File: config.mk
export PLATFORM = asap7
export DESIGN_NAME = dpll_phase_ctrl
export DESIGN_NICKNAME = d
export VERILOG_FILES = /design/src/rtl/dpll_pkg.sv /design/src/rtl/dpll_edge_sync.sv /design/src/rtl/dpll_phase_ctrl.sv
export SDC_FILE = /design/constraint.sdc
export NUM_CORES = 1
export LEC_CHECK = 0
export BUFFER_PORTS_ARGS = -buffer_cell BUFx2_ASAP7_75t_R
export CAP_MARGIN = 10
export CORE_UTILIZATION = 42
export CORNER = TC
export CTS_CLUSTER_DIAMETER = 30
export CTS_CLUSTER_SIZE = 28
export DETAILED_ROUTE_END_ITERATION = 10
export PLACE_DENSITY_LB_ADDON = 0.12
export SLEW_MARGIN = 40
export SYNTH_ARGS = -nofsm -noshare
export SYNTH_HDL_FRONTEND = slang
export SYNTH_HIERARCHICAL = 1
export SYNTH_MINIMUM_KEEP_SIZE = 0
export SYNTH_SLANG_ARGS = --single-unit
File: constraint.sdc
# times in ps, capacitances in fF
create_clock -name clk -period 340 [get_ports clk]
set_input_delay 51 -clock clk [delete_from_list [all_inputs] [get_ports clk]]
set_output_delay 51 -clock clk [all_outputs]
set_load 0.5 [all_outputs]
File: src/rtl/dpll_pkg.sv
// Shared types and constants for the DPLL phase front end.
// Used by dpll_phase_ctrl, dpll_edge_sync and the DCO integration top.
package dpll_pkg;

    typedef enum logic [1:0] {
        IDLE,
        ACQUIRE,
        TRACK
    } dpll_state_e;

    // Phase vote: DCO early lengthens, DCO late shortens
    localparam logic signed [1:0] VOTE_EARLY = 2'sd1;
    localparam logic signed [1:0] VOTE_LATE  = -2'sd1;

    localparam int DPLL_LF_K      = 4;
    localparam int DPLL_ACQ_EDGES = 8;

    function automatic logic maj3(input logic a, input logic b, input logic c);
        return (a & b) | (a & c) | (b & c);
    endfunction

endpackage

File: src/rtl/dpll_edge_sync.sv
// Synchronizes data_in and flags both transition polarities.
// DPLL_PHASE_DEGLITCH_EN adds a 3-tap majority filter (+2 cycles).
module dpll_edge_sync
    import dpll_pkg::*;
(
    input  logic clk,
    input  logic reset_n,
    input  logic data_in,
    output logic data_edge
);

    logic s1;
    logic s2;
    logic s3;
    logic hist_in;

`ifdef DPLL_PHASE_DEGLITCH_EN
    logic d1;
    logic d2;
    logic filt;

    // Majority of three s2 samples, registered, drops 1-cycle glitches
    always_ff @(posedge clk or negedge reset_n) begin
        if (!reset_n) begin
            d1   <= 1'b0;
            d2   <= 1'b0;
            filt <= 1'b0;
        end else begin
            d1   <= s2;
            d2   <= d1;
            filt <= maj3(s2, d1, d2);
        end
    end

    assign hist_in = filt;
`else
    assign hist_in = s2;
`endif

    // Two-flop synchronizer plus history flop for edge detection
    always_ff @(posedge clk or negedge reset_n) begin
        if (!reset_n) begin
            s1 <= 1'b0;
            s2 <= 1'b0;
            s3 <= 1'b0;
        end else begin
            s1 <= data_in;
            s2 <= s1;
            s3 <= hist_in;
        end
    end

    assign data_edge = hist_in ^ s3;

endmodule

File: src/rtl/dpll_phase_ctrl.sv
// DPLL phase detector and loop filter driving the DCO add/plus/bothedge.
// Optional input deglitch: define DPLL_PHASE_DEGLITCH_EN.
module dpll_phase_ctrl
    import dpll_pkg::*;
#(
    parameter int ACQ_EDGES  = DPLL_ACQ_EDGES,
    parameter int LF_K       = DPLL_LF_K,
    parameter int LF_W       = 8,
    parameter int LOS_CYCLES = 1024,
    parameter int TO_W       = 16
) (
    input  logic clk,
    input  logic reset_n,
    input  logic data_in,
    input  logic pwm_clk,
    output logic add,
    output logic plus,
    output logic bothedge,
    output logic locked
);

    localparam int CW = $clog2(ACQ_EDGES + 1);
    localparam logic signed [LF_W-1:0] K_POS = LF_W'(LF_K);
    localparam logic signed [LF_W-1:0] K_NEG = -K_POS;
    localparam logic [TO_W-1:0] LOS_MAX = TO_W'(LOS_CYCLES);
    localparam logic [TO_W-1:0] LOS_PRE = TO_W'(LOS_CYCLES - 1);

    dpll_state_e            state;
    logic signed [LF_W-1:0] acc;
    logic [CW-1:0]          edge_cnt;
    logic [TO_W-1:0]        los_cnt;

    logic                   data_edge;
    logic signed [LF_W-1:0] vote;
    logic signed [LF_W-1:0] acc_sum;
    logic [CW-1:0]          cnt_inc;
    logic                   los_hit;

    dpll_edge_sync u_edge_sync (
        .clk       (clk),
        .reset_n   (reset_n),
        .data_in   (data_in),
        .data_edge (data_edge)
    );

    // Vote, next accumulator value and loss-of-signal detection
    always_comb begin
        vote    = LF_W'(pwm_clk ? VOTE_EARLY : VOTE_LATE);
        acc_sum = acc + vote;
        cnt_inc = edge_cnt + CW'(1);
        los_hit = !data_edge && (los_cnt == LOS_PRE);
    end

    // Acquire/track FSM, loop filter and registered DCO pulses
    always_ff @(posedge clk or negedge reset_n) begin
        if (!reset_n) begin
            state    <= IDLE;
            acc      <= '0;
            edge_cnt <= '0;
            los_cnt  <= '0;
            add      <= 1'b0;
            plus     <= 1'b0;
            bothedge <= 1'b0;
            locked   <= 1'b0;
        end else begin
            add      <= 1'b0;
            plus     <= 1'b0;
            bothedge <= 1'b0;

            if (data_edge)
                los_cnt <= '0;
            else if (los_cnt != LOS_MAX)
                los_cnt <= los_cnt + TO_W'(1);

            if (los_hit) begin
                state    <= IDLE;
                acc      <= '0;
                edge_cnt <= '0;
                locked   <= 1'b0;
            end else begin
                locked <= (state == TRACK);
                unique case (state)
                    IDLE: begin
                        if (data_edge) begin
                            bothedge <= 1'b1;
                            edge_cnt <= CW'(1);
                            acc      <= '0;
                            state    <= (ACQ_EDGES == 1) ? TRACK : ACQUIRE;
                        end
                    end
                    ACQUIRE: begin
                        acc <= '0;
                        if (data_edge) begin
                            bothedge <= 1'b1;
                            edge_cnt <= cnt_inc;
                            if (cnt_inc == CW'(ACQ_EDGES))
                                state <= TRACK;
                        end
                    end
                    TRACK: begin
                        if (data_edge) begin
                            if (acc_sum == K_POS) begin
                                add <= 1'b1;
                                acc <= '0;
                            end else if (acc_sum == K_NEG) begin
                                plus <= 1'b1;
                                acc  <= '0;
                            end else begin
                                acc <= acc_sum;
                            end
                        end
                    end
                    default: state <= IDLE;
                endcase
            end
        end
    end

endmodule
==> results.json, run 1 <==
{
  "hold_class": "in2reg",
  "die_x_um": 10.90,
  "cp_max_fo": 6,
  "cts_sinks": 37,
  "ys_warn_count": 33,
  "p_leak_nw": 29.75,
  "hpwlAfterDp_um": 436.4,
  "wl_um": 597,
  "drc": 0,
  "maxSlewHeadroom_pct": 48.55,
  "slowest_delay_ps": 74,
  "critPathTopFamily": "simple AND/OR/NAND/NOR gates",
  "clock_path_buffers": 2,
  "mostFrequentLayoutCells": "DFFASRHQNx1, TIEHIx1, BUFx3",
  "worstSetupEndpointType": "flip-flop",
  "ir_worst_vdd_mv": 2.015,
  "finalPower_uw": 258.7,
  "placed_cells": 350,
  "arrival_ps": 382,
  "globalRouteTotalUtil_pct": 6.249,
  "die-area_um2": 118.7,
  "critical_path_class": "reg2reg",
  "vias_per_cell": 6.538,
  "synth_cells": 229,
  "rows": 32,
  "port_buffers": 7,
  "clockRootBuffer": "BUFx2",
  "critPathBufInv": 1,
  "skew_ps": 4.726,
  "syn_area_um2": 33.24,
  "nNetsFinal": 300,
  "crit_chain": "FAx1 -> INVx1 -> OR5x1 -> AOI22x1 -> OA31x2 -> AND5x2 -> NOR2x2 -> AO32x1",
  "drv_cap": 0,
  "fin_crit_sh_pct": 98.41,
  "grt_pass1_wl_um": 991,
  "cpMaxStageDelayCell": "DFFASRHQNx1",
  "htree_levels": 2,
  "ys_seq_area_share_pct": 42.19,
  "firstDrtPassIters": 3,
  "finalSetupViolCount": 0,
  "rsz0062_at_grt": "true",
  "synthDistinctLibCells": 32,
  "syn_area_per_cell_um2": 0.1452,
  "insertion_delay_ps": 51,
  "grt_max_degree": 38,
  "fp.coreArea_um2": 76.52,
  "clk_pin_slew_ps": 33,
  "cp-start-kind": "flip-flop",
  "cts_tree": "built",
  "tightest_slew_ps": 164.6,
  "num_antenna_cells": 0,
  "start_util_pct": 43.44,
  "slew_violations": 0,
  "area_delta_synth_final_pct": 19.69,
  "fin_cells": 359,
  "synth.ff_latch_count": 37,
  "pin_count": 8,
  "gp_congestion": 0.5621,
  "grt_pass1_vias": 2124,
  "crit_required_ps": 387,
  "min_period_ps": 334.6,
  "vias": 2347,
  "dieHeight_um": 10.90,
  "max_freq_mhz": 2989,
  "drive_gt1_share_pct": 31.86,
  "pwr_density_cell_nw_per_um2": 6503,
  "hold_violations": 0,
  "drt_iter0_drc": 85,
  "antenna_left": 0,
  "cts_made_buffers": 5,
  "status": "complete, no violations",
  "avgRoutedWirePerCell_um": 1.663,
  "grt.overflow.total": 0,
  "reg2reg_slack_ps": 5
}
==> synthesized netlist by cell type <==
cell type	count	area, um2
NAND2x1	17	1.487
AOI221x1	1	0.2041
XOR2x1	1	0.1750
XOR2x2	4	0.6415
AOI22x1	2	0.2916
OR5x1	6	0.6998
AND2x2	12	1.050
NAND3x1	1	0.1604
OA211x2	3	0.3499
AND2x4	1	0.1458
INVx1	24	1.050
AND3x1	19	1.662
AO211x2	1	0.2333
AND5x1	5	0.5832
NOR2x1	8	0.6998
TIEHIx1	2	0.08748
AOI21x1	2	0.2333
OA21x2	6	0.6124
AO21x1	9	0.7873
BUFx2	10	0.7290
DFFASRHQNx1	37	14.03
OAI21x1	5	0.5832
OR3x1	8	0.6998
AO22x1	4	0.5249
OR4x1	5	0.5103
AO32x1	6	0.6998
FAx1	1	0.2041
OA31x2	6	1.312
XNOR2x2	9	1.443
AND4x1	5	0.5103
AO221x1	1	0.1458
OR2x2	8	0.6998
==> timing repair <==
item                       CTS  global route
hold buffers                 1             0
pin swaps                    3             4
setup buffers                0             1
gates resized for setup      0             0
hold endpoints to repair     1             0
setup endpoints to repair    1             5
==> flip-flops by register name (all words and copies together), names as in the netlist <==
name,count
u_edge_sync/hist_in,1
acc,8
edge_cnt,4
plus,1
los_cnt,16
u_edge_sync/s3,1
state,2
add,1
u_edge_sync/s1,1
locked,1
bothedge,1
==> layer usage <==
metal  global-route usage, %  wire length (um)
M3                     12.29               301
M5                     1.007                 4
M6                         0                 0
M7                         0                 0
M2                     15.39               257
M4                     1.672                33
==> area by class of cell <==
cell class              instances  area (um2)
fillers                       414       36.73
multi-input cells             156       17.76
flip-flops and latches         37       14.03
repair buffers                 34       2.858
well taps                      64       1.866
tie cells                      37       1.618
inverters                      24       1.050
clock buffers                   7      0.6124
==> report_power, final <==
group / switching, mW / total, mW / internal, mW / leakage, nW
combinational: 0.0393 / 0.0783 / 0.0390 / 23.5
sequential: 0.0136 / 0.113 / 0.0991 / 5.58
clock: 0.0400 / 0.0678 / 0.0278 / 0.648
total: 0.0929 / 0.259 / 0.166 / 29.7
==> final timing paths <==
kind	to	cells after the start	start
max in group asynchronous	edge_cnt[3]	1	reset_n
setup reg to reg	acc[6]	8	acc[0]
hold reg to reg	u_edge_sync/hist_in	1	u_edge_sync/s1
setup / recovery	acc[6]	8	acc[0]
min in group asynchronous	los_cnt[4]	1	reset_n
hold / removal	u_edge_sync/s1	2	data_in
==> kinds of logic after synthesis <==
kind of cell / after synthesis / share of synthesized area (%)
AO/OA/AOI/OAI: 46 / 17.98
XOR/XNOR: 14 / 6.798
adder cells (fa/ha/maj): 1 / 0.6140
buffers and inverters: 34 / 5.351
flip-flops: 37 / 42.19
other: 2 / 0.2632
AND/OR/NAND/NOR: 95 / 26.80
==> through the flow <==
stage / utilization [%] / TNS, ps / area, um2 / worst slack [ps] / hold WS (ps)
6_report: 52.00 / 0 / 39.79 / 5.413 / 11.58
3_5_place_dp: 50.99 / 0 / 39.02 / 6.575 / 48.58
3_3_place_gp: 50.99 / 0 / 39.02 / 9.118 / 47.15
2_1_floorplan: - / -142.7 / 35.18 / -44.83 / 29.84
5_1_grt: 52.00 / -12.90 / 39.79 / -4.137 / 8.113
4_1_cts: 51.89 / 0 / 39.70 / 0.4725 / 10.28
==> worst reg2reg max path, stage by stage (launching register included) <==
cell,delay [ps]
DFFASRHQNx1,74
FAx1,35
INVx1,31
OR5x1,54
AOI22x1,19
OA31x2,30
AND5x2,35
NOR2x2,19
AO32x1,33
Note: power is estimated with default switching activity, not from simulation.
==> run 2: changes to the inputs <==
- clock period: 340 -> 333 ps (I/O delays scaled with it)
==> run 2 against run 1 <==
Compared with the run above: the flow now finishes with violations (setup timing); total power is 1.6% higher; clock power about the same; sequential share of layout area fell by 0.46 points.
==> results.json, run 2 (synthesis gave the netlist of run 1 again) <==
{
  "drv_cap": 0,
  "placed_cell_area_um2": 39.19,
  "fin_crit_sh_pct": 100.3,
  "insertion_delay_ps": 51,
  "fp.coreArea_um2": 76.52,
  "setup_ws_ps": -0.8843,
  "combPwrFrac_pct": 30.4,
  "globalRouteTotalUtil_pct": 6.156,
  "crit_top_cell": "OR5x1",
  "area_delta_synth_final_pct": 21.27,
  "gp_congestion": 0.5504,
  "largest_register_ffs": 16,
  "largest-register": "los_cnt",
  "p_seq_share_pct": 43.8,
  "htree_levels": 2,
  "rows": 32,
  "rsz0062_at_grt": "true",
  "cts_tree": "built",
  "nNetsFinal": 306,
  "cp_max_fo": 2,
  "p_int_uw": 169.4,
  "nFillCells": 449,
  "clock_path_buffers": 2,
  "crit_chain": "OR5x1 -> OR5x1 -> OR2x2 -> OR4x1 -> OR3x1 -> XOR2x2 -> AND2x4",
  "slowest_delay_ps": 66,
  "finalPower_uw": 262.8,
  "critical_path_class": "reg2reg",
  "die-area_um2": 118.7,
  "mostFrequentLayoutCells": "DFFASRHQNx1, TIEHIx1, BUFx3",
  "status": "finished, violations left",
  "pin_count": 8,
  "avgRoutedWirePerCell_um": 1.584,
  "reg2reg_depth": 7,
  "violations": "setup timing",
  "hold_violations": 0,
  "drt_iter0_drc": 55,
  "holdPathStages": 2,
  "worstSetupEndpointType": "flip-flop",
  "ir_worst_vdd_mv": 2.124,
  "start_util_pct": 43.44,
  "grt.overflow.total": 0,
  "vias_per_cell": 6.416,
  "crit_required_ps": 368,
  "swShare_pct": 35.53,
  "ctsResizeCount": 0,
  "arrival_ps": 369,
  "finalSetupViolCount": 1,
  "p_leak_nw": 31.00,
  "cts_made_buffers": 5,
  "clockPowerShare_pct": 25.8,
  "skew_ps": 5.311,
  "hold_class": "in2reg",
  "antenna_left": 0,
  "slew_violations": 0,
  "cts_sinks": 37,
  "num_antenna_cells": 0,
  "maxSlewHeadroom_pct": 48.92,
  "max_freq_mhz": 2995,
  "cp-start-kind": "flip-flop",
  "drc": 0,
  "reg2reg_slack_ps": -0.9,
  "top_regs": "los_cnt (16), acc (8), edge_cnt (4)",
  "grt_pass1_vias": 2189,
  "tns_ps": -0.8843,
  "vias": 2342,
  "dieHeight_um": 10.90,
  "grt_pass1_wl_um": 985,
  "clockRootBuffer": "BUFx2",
  "drive_gt1_share_pct": 33.22,
  "die_x_um": 10.90,
  "fin_area_um2": 40.31,
  "cpMaxStageDelayCell": "DFFASRHQNx1",
  "hpwlAfterDp_um": 432.4,
  "firstDrtPassIters": 2,
  "port_buffers": 7,
  "pwr_density_cell_nw_per_um2": 6520,
  "tightest_slew_ps": 163.5,
  "min_period_ps": 333.9,
  "p_switching_uw": 93.38,
  "wl_um": 578,
  "clk_pin_slew_ps": 32,
  "grt_max_degree": 38
}
run 2: final cells by class:
class / count / area [um2] / share of cell area [%]
Clock buffer: 7 / 0.6124 / 1.519
Inverter: 24 / 1.050 / 2.604
Multi-Input combinational cell: 156 / 17.76 / 44.05
Sequential cell: 37 / 14.03 / 34.79
Tap cell: 64 / 1.866 / 4.629
Tie cell: 37 / 1.618 / 4.014
Timing Repair Buffer: 40 / 3.383 / 8.391
run 2: stage by stage:
stage	worst slack (ps)	hold WS, ps	instances	utilization (%)
after floorplan	-51.60	28.79	264	-
after global placement	-7.162	46.96	352	51.22
after detailed placement	-9.866	47.75	352	51.22
after CTS	-0.7811	11.62	363	52.46
after global routing	-10.29	10.12	365	52.69
final	-0.8843	13.56	365	52.69
run 2: final timing paths:
kind | from | end
worst min register to register | u_edge_sync/s1 | u_edge_sync/hist_in
worst min-delay path | data_in | u_edge_sync/s1
max in group asynchronous | reset_n | acc[7]
worst max-delay path | los_cnt[0] | los_cnt[15]
min in group asynchronous | reset_n | los_cnt[5]
worst max register to register | los_cnt[0] | los_cnt[15]
run 2: worst max-delay path: cells and delay by family (launching register included):
| kind | cells | cell delay [ps] |
|---|---|---|
| DFF | 1 | 66 |
| xor gates and xnor gates | 1 | 36 |
| and+or+nand+nor | 6 | 216 |
run 2: power by group through the flow:
| stage | combinational [mW] | sequential, mW | clock (mW) |
|---|---|---|---|
| 2_1_floorplan | 0.0710 | 0.113 | 0 |
| 3_3_place_gp | 0.0789 | 0.118 | 0 |
| 3_5_place_dp | 0.0796 | 0.118 | 0 |
| 4_1_cts | 0.0801 | 0.115 | 0.0691 |
| 5_1_grt | 0.0849 | 0.116 | 0.0721 |
| 6_report | 0.0799 | 0.115 | 0.0678 |
run 2: repair_timing:
| action | 4_1_cts | 5_1_grt |
|---|---|---|
| pin swaps | 4 | 7 |
| hold buffers | 1 | 0 |
| setup buffers | 3 | 2 |
| hold endpoints to repair | 1 | 0 |
| endpoints found under the setup margin | 1 | 8 |
run 2: layer usage:
metal | vias to the layer above | track usage [%] | routed length, um
M1 | 911 | - | -
M2 | 1326 | 15.14 | 248
M3 | 102 | 12.24 | 283
M4 | 3 | 1.605 | 42
M5 | 0 | 0.9028 | 3
M6 | 0 | 0 | 0
M7 | - | 0 | 0
